==> config.mk <==
export PLATFORM = ihp-sg13g2
export DESIGN_NAME = ps_clk_monitor
export DESIGN_NICKNAME = d
export VERILOG_FILES = /design/src/rtl/ps_inspect_pkg.sv /design/src/rtl/ps_clk_edge_meas.sv /design/src/rtl/ps_clk_monitor.sv
export SDC_FILE = /design/constraint.sdc
export NUM_CORES = 1
export LEC_CHECK = 0
export ABC_CLOCK_PERIOD_IN_PS = 1300
export BUFFER_PORTS_ARGS = -buffer_cell sg13g2_buf_2
export CORE_ASPECT_RATIO = 0.9
export CORE_MARGIN = 18
export CORE_UTILIZATION = 58
export CTS_BUF_LIST = sg13g2_buf_16
export CTS_CLUSTER_SIZE = 7
export DETAILED_ROUTE_END_ITERATION = 10
export PLACE_DENSITY = 0.83
export SLEW_MARGIN = 25
export SYNTH_ARGS = -nofsm -noshare
export SYNTH_HDL_FRONTEND = slang
export SYNTH_SLANG_ARGS = --single-unit
==> constraint.sdc <==
create_clock -name ila_clk -period 1.3 [get_ports ila_clk]
set_input_delay 0.065 -clock ila_clk [delete_from_list [all_inputs] [get_ports ila_clk]]
set_output_delay 0.065 -clock ila_clk [all_outputs]
set_load 0.02 [all_outputs]
==> src/rtl/ps_inspect_pkg.sv <==
// Shared constants and width helpers for the PS clock prescaler / monitor pair.
package ps_inspect_pkg;

   localparam int unsigned NUM_PL_CLK       = 4;
   localparam int unsigned DEF_WINDOW       = 1024;
   localparam int unsigned DEF_STUCK_CYCLES = 256;

   // Counter wide enough to hold the full count value itself (e.g. WINDOW edges, or a prescale ratio).
   function automatic int unsigned cnt_width(input int unsigned window);
      return 32'($clog2(window)) + 32'd1;
   endfunction

   function automatic int unsigned per_width(input int unsigned stuck_cycles);
      return 32'($clog2(stuck_cycles)) + 32'd1;
   endfunction

endpackage

==> src/rtl/ps_clk_edge_meas.sv <==
// One divided-clock channel: synchronizer, rise detect, window edge count, period and stuck detection.
// Optional period min/max tracking under PS_CLK_MONITOR_MINMAX_EN.
module ps_clk_edge_meas
   import ps_inspect_pkg::*;
#(
   parameter int unsigned STUCK_CYCLES = DEF_STUCK_CYCLES,
   parameter int unsigned SYNC_STAGES  = 2,
   parameter int unsigned CNT_W        = cnt_width(DEF_WINDOW),
   parameter int unsigned PER_W        = per_width(STUCK_CYCLES)
) (
   input  logic             ila_clk,
   input  logic             pl_resetn,
   input  logic             div_clk,
   input  logic             win_last,
`ifdef PS_CLK_MONITOR_MINMAX_EN
   input  logic             min_max_clr,
   output logic [PER_W-1:0] period_min,
   output logic [PER_W-1:0] period_max,
`endif
   output logic             rise_c,
   output logic [CNT_W-1:0] edge_cnt,
   output logic [PER_W-1:0] period,
   output logic             period_vld,
   output logic             stuck
);

   localparam logic [PER_W-1:0] PER_SAT   = PER_W'(STUCK_CYCLES);
   localparam logic [PER_W-1:0] PER_STUCK = PER_W'(STUCK_CYCLES - 1);

   logic [SYNC_STAGES-1:0] sync_q;
   logic                   hist_q;
   logic                   seen_rise_q;
   logic [PER_W-1:0]       per_cnt_q;
   logic [PER_W-1:0]       per_meas_c;
   logic                   meas_c;

   assign rise_c     = sync_q[SYNC_STAGES-1] & ~hist_q;
   assign meas_c     = rise_c & seen_rise_q;
   assign per_meas_c = (per_cnt_q == PER_SAT) ? PER_SAT : per_cnt_q + PER_W'(1);

   // Input is async data: sample it through the synchronizer chain, then one history flop.
   always_ff @(posedge ila_clk or negedge pl_resetn) begin
      if (!pl_resetn) begin
         sync_q <= '0;
         hist_q <= 1'b0;
      end else begin
         sync_q <= {sync_q[SYNC_STAGES-2:0], div_clk};
         hist_q <= sync_q[SYNC_STAGES-1];
      end
   end

   always_ff @(posedge ila_clk or negedge pl_resetn) begin
      if (!pl_resetn) begin
         per_cnt_q   <= '0;
         seen_rise_q <= 1'b0;
         period      <= '0;
         period_vld  <= 1'b0;
         stuck       <= 1'b0;
         edge_cnt    <= '0;
      end else begin
         if (rise_c)
            per_cnt_q <= '0;
         else if (per_cnt_q != PER_SAT)
            per_cnt_q <= per_cnt_q + PER_W'(1);

         // First rise after reset only arms the period measurement.
         if (rise_c)
            seen_rise_q <= 1'b1;
         if (meas_c) begin
            period     <= per_meas_c;
            period_vld <= 1'b1;
         end

         if (rise_c)
            stuck <= 1'b0;
         else if (per_cnt_q == PER_STUCK)
            stuck <= 1'b1;

         if (win_last)
            edge_cnt <= '0;
         else if (rise_c && (edge_cnt != '1))
            edge_cnt <= edge_cnt + CNT_W'(1);
      end
   end

`ifdef PS_CLK_MONITOR_MINMAX_EN
   logic mm_first_q;

   // A measurement coinciding with a clear is loaded as the first sample.
   always_ff @(posedge ila_clk or negedge pl_resetn) begin
      if (!pl_resetn) begin
         period_min <= '0;
         period_max <= '0;
         mm_first_q <= 1'b1;
      end else if (meas_c && (min_max_clr || mm_first_q)) begin
         period_min <= per_meas_c;
         period_max <= per_meas_c;
         mm_first_q <= 1'b0;
      end else if (meas_c) begin
         if (per_meas_c < period_min)
            period_min <= per_meas_c;
         if (per_meas_c > period_max)
            period_max <= per_meas_c;
      end else if (min_max_clr) begin
         period_min <= '1;
         period_max <= '0;
         mm_first_q <= 1'b1;
      end
   end
`endif

endmodule

==> src/rtl/ps_clk_monitor.sv <==
// Measures frequency, period and stuck status of the four divided PL clocks in the ila_clk domain.
// Define PS_CLK_MONITOR_MINMAX_EN to add per-channel period min/max tracking.
module ps_clk_monitor
   import ps_inspect_pkg::*;
#(
   parameter  int unsigned WINDOW       = DEF_WINDOW,
   parameter  int unsigned STUCK_CYCLES = DEF_STUCK_CYCLES,
   parameter  int unsigned SYNC_STAGES  = 2,
   localparam int unsigned CNT_W        = cnt_width(WINDOW),
   localparam int unsigned PER_W        = per_width(STUCK_CYCLES)
) (
   input  logic                        ila_clk,
   input  logic                        pl_resetn,
   input  logic                        div_pl_clk_0,
   input  logic                        div_pl_clk_1,
   input  logic                        div_pl_clk_2,
   input  logic                        div_pl_clk_3,
`ifdef PS_CLK_MONITOR_MINMAX_EN
   input  logic                        min_max_clr,
   output logic [NUM_PL_CLK*PER_W-1:0] period_min,
   output logic [NUM_PL_CLK*PER_W-1:0] period_max,
`endif
   output logic                        meas_valid,
   output logic [NUM_PL_CLK*CNT_W-1:0] freq_cnt,
   output logic [NUM_PL_CLK*PER_W-1:0] period,
   output logic [NUM_PL_CLK-1:0]       period_vld,
   output logic [NUM_PL_CLK-1:0]       stuck
);

   localparam int unsigned WIN_W = CNT_W - 1;

   logic [NUM_PL_CLK-1:0] div_clk_c;
   logic [NUM_PL_CLK-1:0] ch_rise_c;
   logic [CNT_W-1:0]      ch_edge_cnt [NUM_PL_CLK];
   logic [WIN_W-1:0]      win_cnt_q;
   logic                  win_last_c;

   assign div_clk_c  = {div_pl_clk_3, div_pl_clk_2, div_pl_clk_1, div_pl_clk_0};
   assign win_last_c = (win_cnt_q == WIN_W'(WINDOW - 1));

   for (genvar i = 0; i < NUM_PL_CLK; i++) begin : g_ch
      ps_clk_edge_meas #(
         .STUCK_CYCLES (STUCK_CYCLES),
         .SYNC_STAGES  (SYNC_STAGES),
         .CNT_W        (CNT_W),
         .PER_W        (PER_W)
      ) u_meas (
         .ila_clk     (ila_clk),
         .pl_resetn   (pl_resetn),
         .div_clk     (div_clk_c[i]),
         .win_last    (win_last_c),
`ifdef PS_CLK_MONITOR_MINMAX_EN
         .min_max_clr (min_max_clr),
         .period_min  (period_min[i*PER_W +: PER_W]),
         .period_max  (period_max[i*PER_W +: PER_W]),
`endif
         .rise_c      (ch_rise_c[i]),
         .edge_cnt    (ch_edge_cnt[i]),
         .period      (period[i*PER_W +: PER_W]),
         .period_vld  (period_vld[i]),
         .stuck       (stuck[i])
      );
   end

   // Window timebase; a rise on the closing cycle is folded into that window's result.
   always_ff @(posedge ila_clk or negedge pl_resetn) begin
      if (!pl_resetn) begin
         win_cnt_q  <= '0;
         meas_valid <= 1'b0;
         freq_cnt   <= '0;
      end else begin
         win_cnt_q  <= win_cnt_q + WIN_W'(1);
         meas_valid <= win_last_c;
         if (win_last_c) begin
            for (int i = 0; i < NUM_PL_CLK; i++)
               freq_cnt[i*CNT_W +: CNT_W] <= ch_edge_cnt[i] + CNT_W'(ch_rise_c[i]);
         end
      end
   end

endmodule

**Word level (Yosys, flattened, before mapping)**

Cells that the tools add are included.

- Flip-flop bits (word level): 195
- Input bits: 6
- Word-level logic and storage cells: 121

- $add $sub $neg: 13
- Eq/ne operators: 17
- Muxes and demuxes: 28
- Bitwise gates (word level): 12
- Reduce and logical (&&, ||, !) cells: 16

Operator list:

| kind | count |
|---|---|
| $mux W9 | 12 |
| $mux W11 | 8 |
| $add A11 B1 Y11 | 4 |
| $add A11 B1 Y11 const B | 4 |
| $ne A11 B11 Y1 const B | 4 |
| $add A9 B1 Y9 const B | 4 |
| $eq A9 B8 Y1 const B | 4 |
| $eq A9 B9 Y1 const B | 4 |
| $ne A9 B9 Y1 const B | 4 |
| $reduce_bool A2 Y1 | 12 |
| $add A10 B1 Y10 const B | 1 |
| $eq A10 B10 Y1 const B | 1 |
| $and A1 B1 Y1 | 8 |
| $mux W1 | 8 |
| $logic_and A1 B1 Y1 | 4 |
| $not A1 Y1 | 4 |

**Depth between registers and ports, before layout**

Gate-level depths: netlist of the first run.

- Depth after elaboration: 5
- Gate-level depth with buffers: 8
- Gate-level depth less buffers: 5

**By module**

A second synthesis of the first run with hierarchy kept.

- Cell total of the unflattened synthesis: 889
- Area, all modules: 16166.3 µm²

Modules (own cells, without submodules):

| module | instances | cells each | area an instance (µm²) | sequential area each (µm²) |
|---|---|---|---|---|
| ps_clk_edge_meas | 4 | 149 | 2779.7 | 1714.6 |
| ps_clk_monitor | 1 | 293 | 5047.7 | 2694.4 |

**Worst setup path before layout of the first run**

OpenSTA, ideal clock, no wires.

- Kind: register -> register
- Start: register win_cnt_q[0]
- End: register g_ch[0].u_meas.edge_cnt[4]
- Arrival: 972 ps
- Data required time: 1165 ps
- Path slack: 193 ps
- Stages on the path, launching flop included: 9
- Buffers on the path: 4
- Period minus slack after synthesis: 1107 ps
- Path through: dfrbpq_1 buf_8 nand4_1 or3_1 buf_4 buf_16 buf_8 o21ai_1 a21oi_1

- Cells in the longest elaborated chain, start to end: 2
- Elaborated cells on any way between the ends: 3
- Classes of those cells: 1 x eq/ne; 1 x mux; 1 x reduce/logical

Ends and longest elaborated chain:

| element | RTL line | source |
|---|---|---|
| from (decl) | ps_clk_monitor.sv:35 | `logic [WIN_W-1:0] win_cnt_q;` |
| from (signal assigned) | ps_clk_monitor.sv:72 | `win_cnt_q <= win_cnt_q + WIN_W'(1);` |
| $eq A10 B10 Y1 * | ps_clk_monitor.sv:39 | `assign win_last_c = (win_cnt_q == WIN_W'(WINDOW - 1));` |
| $mux W11 / $reduce_bool A2 Y1 (equally long branches) | n/a |  |
| to (signal assigned) | ps_clk_edge_meas.sv:82 | `edge_cnt <= edge_cnt + CNT_W'(1);` |
| to (decl) | ps_clk_edge_meas.sv:21 | `output logic [CNT_W-1:0] edge_cnt,` |

Every way passes the cells marked *; elsewhere a longest branch is shown, timed or not.
A chain may end at the register's enable or synchronous reset.

**Worst setup path after layout of the first run**

- Start: register g_ch[1].u_meas.edge_cnt[2]
- End: register freq_cnt[18]

- Cells in the longest elaborated chain, start to end: 1

Ends and longest elaborated chain:

| element | RTL line | source |
|---|---|---|
| from (decl) | ps_clk_edge_meas.sv:21 |  |
| from (signal assigned) | ps_clk_edge_meas.sv:82 |  |
| $add A11 B1 Y11 | ps_clk_monitor.sv:76 | `freq_cnt[i*CNT_W +: CNT_W] <= ch_edge_cnt[i] + CNT_W'(ch_rise_c[i]);` |
| to (signal, indexed assignment) | ps_clk_monitor.sv:76 |  |
| to (decl) | ps_clk_monitor.sv:24 | `output logic [NUM_PL_CLK*CNT_W-1:0] freq_cnt,` |

No other way between the ends.

==> results of run 1 <==
-- worst max path at each step --
| stage | slack (ns) | start | end |
|---|---|---|---|
| floorplan | 0.19 | win_cnt_q[0] | g_ch[0].u_meas.edge_cnt[4] |
| global placement | 0.14 | g_ch[1].u_meas.edge_cnt[0] | freq_cnt[15] |
| detailed placement | 0.07 | g_ch[2].u_meas.hist_q | g_ch[2].u_meas.edge_cnt[5] |
| CTS | 0.03 | g_ch[1].u_meas.edge_cnt[2] | g_ch[1].u_meas.edge_cnt[3] |
| global route | -0.06 | g_ch[1].u_meas.edge_cnt[2] | freq_cnt[18] |
| finish | -0.002 | g_ch[1].u_meas.edge_cnt[2] | freq_cnt[18] |
-- registers in the layout (all words and copies together) (netlist names) --
name	cells
g_ch.u_meas.period	36
g_ch.u_meas.hist_q	4
g_ch.u_meas.per_cnt_q	36
g_ch.u_meas.stuck	4
g_ch.u_meas.seen_rise_q	4
win_cnt_q	10
g_ch.u_meas.edge_cnt	44
freq_cnt	44
meas_valid	1
g_ch.u_meas.sync_q	8
g_ch.u_meas.period_vld	4
-- repair_timing --
action / in CTS / in global routing
setup buffers: 0 / 9
hold endpoints to repair: 4 / 0
hold buffers: 4 / 0
setup endpoints to repair: 0 / 21
resized for setup: 0 / 7
-- logic make-up (layout without fill, tap and decap cells) --
logic type	count (synthesis)	count (layout)	synth area share
flip-flops	195	195	0.5965
AO/OA/AOI/OAI	148	148	0.08735
AND/OR/NAND/NOR	337	337	0.1808
XOR/XNOR	81	81	0.07342
buffers and inverters	107	298	0.06186
-- where the power goes --
| group | switching, mW | internal, mW |
|---|---|---|
| logic | 0.918 | 0.630 |
| registers | 0.460 | 9.04 |
| clock network | 2.09 | 5.46 |
-- metrics by stage --
stage	hold WS [ns]	power, mW	TNS (ns)	cells	area, um2
floorplan	0.09723	10.49	0	868	16010
global placement	0.1559	10.96	0	994	16920
detailed placement	0.1569	11.02	0	994	16920
CTS	0.06079	18.62	0	1050	19220
global route	0.06819	19.13	-0.1412	1059	19340
finish	0.07227	18.59	-0.001560	1059	19340
-- worst max-delay path: cells and delay by family (launching register included) --
kind | cells | cell delay (ns)
xor gates and xnor gates | 1 | 0.16
DFF | 1 | 0.24
and+or+nand+nor | 2 | 0.70
AOI/OAI and AO/OA | 1 | 0.08
-- layout make-up --
class / count / area, um2
timing repair buffer: 208 / 1827
multi-input combinational: 566 / 5507
fill: 1128 / 7740
sequential: 195 / 9553
clock buffer: 49 / 2223
clock inverter: 3 / 16.33
inverter: 38 / 212.3
-- placed cells by master, fill, tap and decap left out, drive strengths merged, types with 3 or more instances in the layout --
master and n:
xor2 18, a22oi 3, nor4 24, nand2b 17, o21ai 100, dlygate4sd3 4, dfrbpq 195, a221oi 8
buf 253, inv 41, or4 3, nand3 19, nor3 30, a21oi 35, xnor2 63, or2 3
nor2 93, nor2b 16, and3 4, nand4 20, nand2 101
-- metal layers --
layer | vias to the layer above | part of all wire | GRT usage
Metal3 | 88 | 0.43 | 0.1387
Metal4 | 0 | 0.018 | 0
Metal2 | 2942 | 0.56 | 0.2264
Metal1 | 3454 | - | -
Metal5 | - | 0 | 0
==> results.ini, run 1 <==
[route]
routedWlPerCell_um = 25.46
drt_iter0_drc = 228
drt-metal2-wl_um = 14990
ant_nets = 0
routed_wl_um = 26970
wl_metal4_um = 472
viasPerCell = 6.123
vias = 6484
remaining_drc_errors = 0
dr.pass1.iters = 4
wl_metal3_um = 11500

[synthesis]
syn_nets = 874
ys.warnings.count = 1
ys.flop_type = dfrbpq_1
synthDominantCellAreaShare = 0.5965
yosysMostFrequentCell = dfrbpq_1
yosysTopAreaCell = dfrbpq_1
seq_area_frac_synth = 0.5965
synth_seq_cells = 195
syn_area_mm2 = 0.01601
synth_area_leaders = dfrbpq_1 60%, xnor2_1 5.7%, o21ai_1 5.7%, nand2_1 4.5%, nor2_1 4.2%
synth_area_per_cell_um2 = 18.45
post_synth_num_cell_types = 33
synth_cells = 868
synth_commonest_cells = 195 x dfrbpq_1, 100 x o21ai_1, 99 x nand2_1

[setup_path]
r2r_start = g_ch[1].u_meas.edge_cnt[2]
worstRegToRegCells = 4
crit_type = register to register
slowest_stage = nor4_1
cp-end-kind = register
startpoint_type = register
r2r_slack_ns = -0.002
cp.arrival_ns = 1.47
cp_max_fo = 7
cp_slowest_stage_delay_ns = 0.37
path_cells = nand3_1 -> nor4_1 -> xnor2_1 -> a21oi_1
r2r_end = freq_cnt[18]
required_ns = 1.47

[timing]
finalCritPeriodShare = 1.001
clock_skew_ns = 0.006893
worst_pin_slew_ns = 0.3417
timing.fmax_mhz = 768.3
rsz0062_at_grt = true
hold_viol_final = 0
period_needed_ns = 1.302
setup_violations = 1
finalMaxSlewViolations = 0
layout_setup_ws_ns = -0.001560
relSlewSlack = 0.8637
drv_fanout = 1

[final_layout]
area_delta_synth_final_pct = 20.76
fin_nets = 1064
drive_gt1_frac = 0.1709
num_antenna_cells = 0
utilization = 0.7142

[global_routing]
grtUsageTotal = 0.08852
grt_pass1_vias = 6683
antenna_found_initial = 0
grt_pass1_wl_um = 42710
grt-ovfl-total = 0
grt_max_degree = 17

[power]
power_density_mw_per_mm2 = 961.5
vdd_drop_max_mv = 13.93
p_leak_nw = 643.7

[clocking]
cts_made_buffers = 49
cts_root_buf = buf_16
clk_latency_ns = 0.29
tritoncts = done
clock_sinks = 195
htreeDepth = 5
clk_pin_slew_ns = 0.02
clk_path_buf_depth = 3

[floorplan]
core_mm2 = 0.02708
dieArea_mm2 = 0.04089
die_width_um = 211.2
rows = 41
n_tap_cell = 0
die_h_um = 193.6
initial_core_util = 0.5914
io_pins = 95

[placement]
dp_slack_ns = 0.07469
place_congestion = 0.4814
io_buffers = 94
place_hpwl_um = 18890

[run_status]
violations = max-fanout violations, negative setup slack
status = finished with violations

[job]
maxCapViolCount = 0

[min_path]
hold_path_class = input port to async pin

No activity file was read; power rests on OpenSTA's default activity.
==> run 2: changes to the inputs <==
--- a/config.mk
+++ b/config.mk
@@ -13,7 +13,9 @@
 export CTS_BUF_LIST = sg13g2_buf_16
 export CTS_CLUSTER_SIZE = 7
 export DETAILED_ROUTE_END_ITERATION = 10
+export HOLD_SLACK_MARGIN = 0.1
 export PLACE_DENSITY = 0.83
+export REMOVE_ABC_BUFFERS = 1
 export SLEW_MARGIN = 25
 export SYNTH_ARGS = -nofsm -noshare
 export SYNTH_HDL_FRONTEND = slang
==> run 2 against run 1 <==
The flow finishes with violations (max-fanout violations). Via count barely moved. Flip-flop and latch count did not move. Sequential power barely moved. Sequential share of layout area rose by 0.098 points. Clock skew fell by 0.0012 ns. Cell count fell by 0.66%. Combinational power fell by 3%. Critical path depth did not move. Hold slack improved by 0.12 ns. Critical endpoint is now g_ch[3].u_meas.edge_cnt[9].
==> results.ini, run 2 (synthesis results as in run 1) <==
[clocking]
cts_root_buf = buf_16
tritoncts = done
clk_latency_ns = 0.29
htreeDepth = 5
clk_pin_slew_ns = 0.02
cts_made_buffers = 49
clock_sinks = 195
clk_path_buf_depth = 3

[timing]
worst_pin_slew_ns = 0.3306
timing.fmax_mhz = 820.8
hold_viol_final = 0
fin_setup_tns_ns = 0
finalMaxSlewViolations = 0
layout_setup_ws_ns = 0.08166
relSlewSlack = 0.8681
drv_fanout = 1
rsz0062_at_grt = true
clock_skew_ns = 0.005653
setup_violations = 0
whs_ns = 0.1905
finalCritPeriodShare = 0.9372
period_needed_ns = 1.218

[final_layout]
fin_area_mm2 = 0.01930
layout_common_cells = 195 x dfrbpq_1, 104 x buf_2, 100 x o21ai_1
final_common_cell = dfrbpq_1
area_delta_synth_final_pct = 20.52
reg.largest.list = freq_cnt x44, g_ch.u_meas.edge_cnt x44
fin_nets = 1057
fillers = 1096
multi_input_area_mm2 = 0.005510
fin_cells = 1052
seq_area_mm2 = 0.009553
num_antenna_cells = 0
utilization = 0.7127
drive_gt1_frac = 0.1654

[route]
drt_iter0_drc = 337
drt-metal2-wl_um = 14560
wl_metal4_um = 516
wl_metal3_um = 11270
dr.pass1.iters = 5
viasPerCell = 6.166
routedWlPerCell_um = 25.05
routed_wl_um = 26360
remaining_drc_errors = 0
ant_nets = 0
vias = 6487

[floorplan]
dieArea_mm2 = 0.04089
rows = 41
die_width_um = 211.2
core_mm2 = 0.02708
io_pins = 95
n_tap_cell = 0
initial_core_util = 0.5914
die_h_um = 193.6

[global_routing]
grtUsageTotal = 0.08665
grt_pass1_wl_um = 42090
antenna_found_initial = 0
grt-ovfl-total = 0
grt_max_degree = 17
grt_pass1_vias = 6567

[placement]
post_dp_cell_area_mm2 = 0.01689
place_hpwl_um = 18720
dp_slack_ns = 0.1110
dp_cells = 990
place_congestion = 0.4865
io_buffers = 94

[min_path]
worstHoldStart = g_ch[3].u_meas.sync_q[0]
hold_path_class = register to register
hold_end = g_ch[3].u_meas.sync_q[1]
hold_depth = 0

[job]
maxCapViolCount = 0

[run_status]
violations = max-fanout violations
status = finished with violations

[power]
power_density_mw_per_mm2 = 962.6
vdd_drop_max_mv = 13.52
power_mw = 18.58
p_leak_nw = 653.6

[setup_path]
required_ns = 1.44
crit_type = register to register
worst-path-buf-inv = 0
worstRegToRegCells = 4
r2r_start = g_ch[3].u_meas.edge_cnt[0]
r2r_end = g_ch[3].u_meas.edge_cnt[9]
r2r_slack_ns = 0.08
critical_path.top_delay_family = simple AND/OR/NAND/NOR gates
cp-end-kind = register
path_cells = nand3b_1 -> nor4_1 -> nor2b_1 -> a221oi_1
cp.arrival_ns = 1.36
startpoint_type = register
cp_slowest_stage_delay_ns = 0.35
slowest_stage = nor4_1
cp_max_fo = 7

==> run 2: changes by cell type in the layout (fill, tap and decap cells not counted), sizes merged <==
cell         change
dlygate4sd3      +1
buf              -8
==> run 2: worst max-delay path by stage <==
stage               cells after the start                        from                    endpoint
floorplan                               5                win_cnt_q[0]                freq_cnt[18]
global placement                        5  g_ch[1].u_meas.edge_cnt[2]  g_ch[1].u_meas.edge_cnt[8]
detailed placement                      4  g_ch[2].u_meas.edge_cnt[2]  g_ch[2].u_meas.edge_cnt[5]
CTS                                     4  g_ch[2].u_meas.edge_cnt[0]                freq_cnt[31]
global route                            4  g_ch[3].u_meas.edge_cnt[3]  g_ch[3].u_meas.edge_cnt[9]
finish                                  4  g_ch[3].u_meas.edge_cnt[0]  g_ch[3].u_meas.edge_cnt[9]
==> run 2: where the power goes <==
part,switching (mW),internal [mW]
combinational,0.889,0.618
sequential,0.477,9.04
clock,2.09,5.46
total,3.46,15.1
==> run 2: worst reg2reg max path, stage by stage (launching register included) <==
cell      delay [ns]
dfrbpq_1        0.22
nand3b_1        0.25
nor4_1          0.35
nor2b_1         0.18
a221oi_1        0.07
==> run 2: what timing repair did <==
item,in CTS,in global routing
pin swaps,1,2
hold buffers,5,0
setup endpoints to repair,1,11
resized for setup,0,4
hold endpoints to repair,6,0
setup buffers,2,3
==> run 2: metal layers <==
| layer | GRT usage | share of wire | vias up |
|---|---|---|---|
| Metal5 | 0 | 0.000076 | - |
| Metal4 | 0 | 0.020 | 2 |
| Metal3 | 0.1351 | 0.43 | 122 |
| Metal2 | 0.2225 | 0.55 | 2949 |
| Metal1 | - | - | 3414 |
==> run 2: cell type report <==
cell class              count  area share
clock buffers              49      0.1152
clock inverters             3   0.0008461
inverters                  38     0.01100
multi-input cells         566      0.2855
flip-flops and latches    195      0.4950
repair buffers            201     0.09251
==> run 3: changes to the inputs <==
--- a/config.mk
+++ b/config.mk
@@ -14,9 +14,10 @@
 export CTS_CLUSTER_SIZE = 7
 export DETAILED_ROUTE_END_ITERATION = 10
 export HOLD_SLACK_MARGIN = 0.1
-export PLACE_DENSITY = 0.83
+export PLACE_DENSITY = 0.93
 export REMOVE_ABC_BUFFERS = 1
 export SLEW_MARGIN = 25
 export SYNTH_ARGS = -nofsm -noshare
 export SYNTH_HDL_FRONTEND = slang
+export SYNTH_HIERARCHICAL = 1
 export SYNTH_SLANG_ARGS = --single-unit
==> run 3 against run 2 <==
The run ends with max-fanout violations, negative setup slack unresolved. Synthesized cell count rose by 2.4%. Combinational power rose by 24%. Critical path depth rose by 2. Total power rose by 1.8%. Clock power rose by 0.8%. Utilization rose by 4.5 points. Via count rose by 22%. First-iteration DRC count rose by 48%. Count of clock-buffer cells in the layout did not move. Sequential power fell by 0.8%. Cell count rose by 11%. Largest cell class unchanged. Hold slack got worse by 0.044 ns.
==> results.ini, run 3 <==
[timing]
setup_violations = 5
fin_setup_tns_ns = -0.1111
layout_setup_ws_ns = -0.03778
finalMaxSlewViolations = 0
period_needed_ns = 1.338
worst_pin_slew_ns = 0.3283
whs_ns = 0.1460
hold_viol_final = 0
relSlewSlack = 0.8691
finalCritPeriodShare = 1.029
timing.fmax_mhz = 747.5
clock_skew_ns = 0.02896
rsz0062_at_grt = true
drv_fanout = 1

[placement]
post_dp_cell_area_mm2 = 0.01768
io_buffers = 94
dp_slack_ns = -0.07517
dp_cells = 1069
place_hpwl_um = 20590
place_congestion = 0.4651

[clocking]
tritoncts = done
clock_sinks = 195
htreeDepth = 5
cts_made_buffers = 49
cts_root_buf = buf_16
clk_pin_slew_ns = 0.02
clk_latency_ns = 0.30
clk_path_buf_depth = 3

[final_layout]
reg.largest.list = freq_cnt x44, g_ch.u_meas/edge_cnt x44
drive_gt1_frac = 0.1909
utilization = 0.7577
fillers = 950
area_delta_synth_final_pct = 27.61
multi_input_area_mm2 = 0.006187
final_common_cell = dfrbpq_1
layout_common_cells = 192 x dfrbpq_1, 121 x buf_2, 110 x nor2_1
fin_nets = 1168
fin_area_mm2 = 0.02063
seq_area_mm2 = 0.009558
fin_cells = 1163
num_antenna_cells = 0

[setup_path]
startpoint_type = register
cp-end-kind = register
required_ns = 1.43
slowest_stage = dfrbpq_1
cp.arrival_ns = 1.46
cp_slowest_stage_delay_ns = 0.19
critical_path.top_delay_family = simple AND/OR/NAND/NOR gates
r2r_slack_ns = -0.04
path_cells = nor2b_1 -> nand4_1 -> buf_1 -> nor3_1 -> xnor2_1 -> o21ai_1
crit_type = register to register
worst-path-buf-inv = 1
cp_max_fo = 5

[floorplan]
dieArea_mm2 = 0.04121
io_pins = 95
die_width_um = 212.0
rows = 41
n_tap_cell = 0
core_mm2 = 0.02723
initial_core_util = 0.5938
die_h_um = 194.4

[synthesis]
yosysMostFrequentCell = dfrbpq_1
syn_area_mm2 = 0.01617
synth_area_leaders = dfrbpq_1 59%, xnor2_1 5.9%, nor2_1 5.2%, nand2_1 4.6%, o21ai_1 3.8%
ys.flop_type = dfrbpq_1
synthDominantCellAreaShare = 0.5909
post_synth_num_cell_types = 29
synth_cells = 889
seq_area_frac_synth = 0.5909
synth_commonest_cells = 195 x dfrbpq_1, 115 x nor2_1, 103 x nand2_1
synth_area_per_cell_um2 = 18.18
yosysTopAreaCell = dfrbpq_1
synth_seq_cells = 195
ys.warnings.count = 7

[route]
vias = 7923
routed_wl_um = 35570
drt_iter0_drc = 498
wl_metal3_um = 13220
ant_nets = 0
routedWlPerCell_um = 30.58
dr.pass1.iters = 5
viasPerCell = 6.813
wl_metal4_um = 2754
remaining_drc_errors = 0
drt-metal2-wl_um = 19570

[power]
p_leak_nw = 612.6
power_mw = 18.92
vdd_drop_max_mv = 16.75
power_density_mw_per_mm2 = 917.2

[global_routing]
grt_pass1_vias = 7333
grt_max_degree = 17
grt_pass1_wl_um = 50200
grt-ovfl-total = 0
grtUsageTotal = 0.1048
antenna_found_initial = 0

[run_status]
status = finished with violations
violations = max-fanout violations, negative setup slack

[min_path]
hold_path_class = input port to async pin

[job]
maxCapViolCount = 0

-- run 3: final timing paths --
check | end | cells past startpoint | start
setup reg to reg | freq_cnt[5] | 6 | g_ch[0].u_meas/sync_q[1]
min in group ila_clk | g_ch[2].u_meas/sync_q[1] | 0 | g_ch[2].u_meas/sync_q[0]
hold reg to reg | g_ch[2].u_meas/sync_q[1] | 0 | g_ch[2].u_meas/sync_q[0]
max in group asynchronous | freq_cnt[6] | 3 | pl_resetn
hold / removal | freq_cnt[35] | 2 | pl_resetn
setup / recovery | freq_cnt[5] | 6 | g_ch[0].u_meas/sync_q[1]
-- run 3: power breakdown --
group | switching (mW) | internal [mW] | total [mW]
registers | 0.450 | 8.98 | 9.43
logic | 1.13 | 0.736 | 1.87
clock network | 2.16 | 5.46 | 7.62
-- run 3: metal layers --
| metal | vias up | global-route usage | part of all wire |
|---|---|---|---|
| Metal1 | 3705 | - | - |
| Metal3 | 428 | 0.1431 | 0.37 |
| Metal4 | 2 | 0.004195 | 0.077 |
| Metal2 | 3788 | 0.2914 | 0.55 |
| Metal5 | - | 0 | 0.00073 |
-- run 3: cells by family (layout without fill, tap and decap cells) --
logic type,count (synthesis),count (layout),share of synthesized area
compound gates,112,112,0.06285
xor+xnor,85,85,0.07632
buf+inv,72,346,0.02997
simple gates,409,409,0.2220
mux,16,16,0.01796
flops,195,195,0.5909
-- run 3: cell type report --
type / instances / area share
multi-input cells: 622 / 0.2999
flip-flops and latches: 195 / 0.4633
inverters: 48 / 0.01266
clock buffers: 49 / 0.1077
repair buffers: 246 / 0.1156
clock inverters: 3 / 0.0007916
-- run 3: worst reg2reg max path, delay by kind of cell, from the launching register on --
kind            cells  stage delay [ns]
flops               1             0.19
compound gates      1             0.19
xor+xnor            1             0.16
simple gates        3             0.47
buf+inv             1             0.17
-- run 3: repair_timing --
item / CTS / global route
endpoints found under the setup margin: 36 / 84
endpoints found under the hold margin: 4 / 0
pin swaps: 2 / 19
setup buffers: 3 / 35
gates resized for setup: 5 / 47
hold buffers: 4 / 0
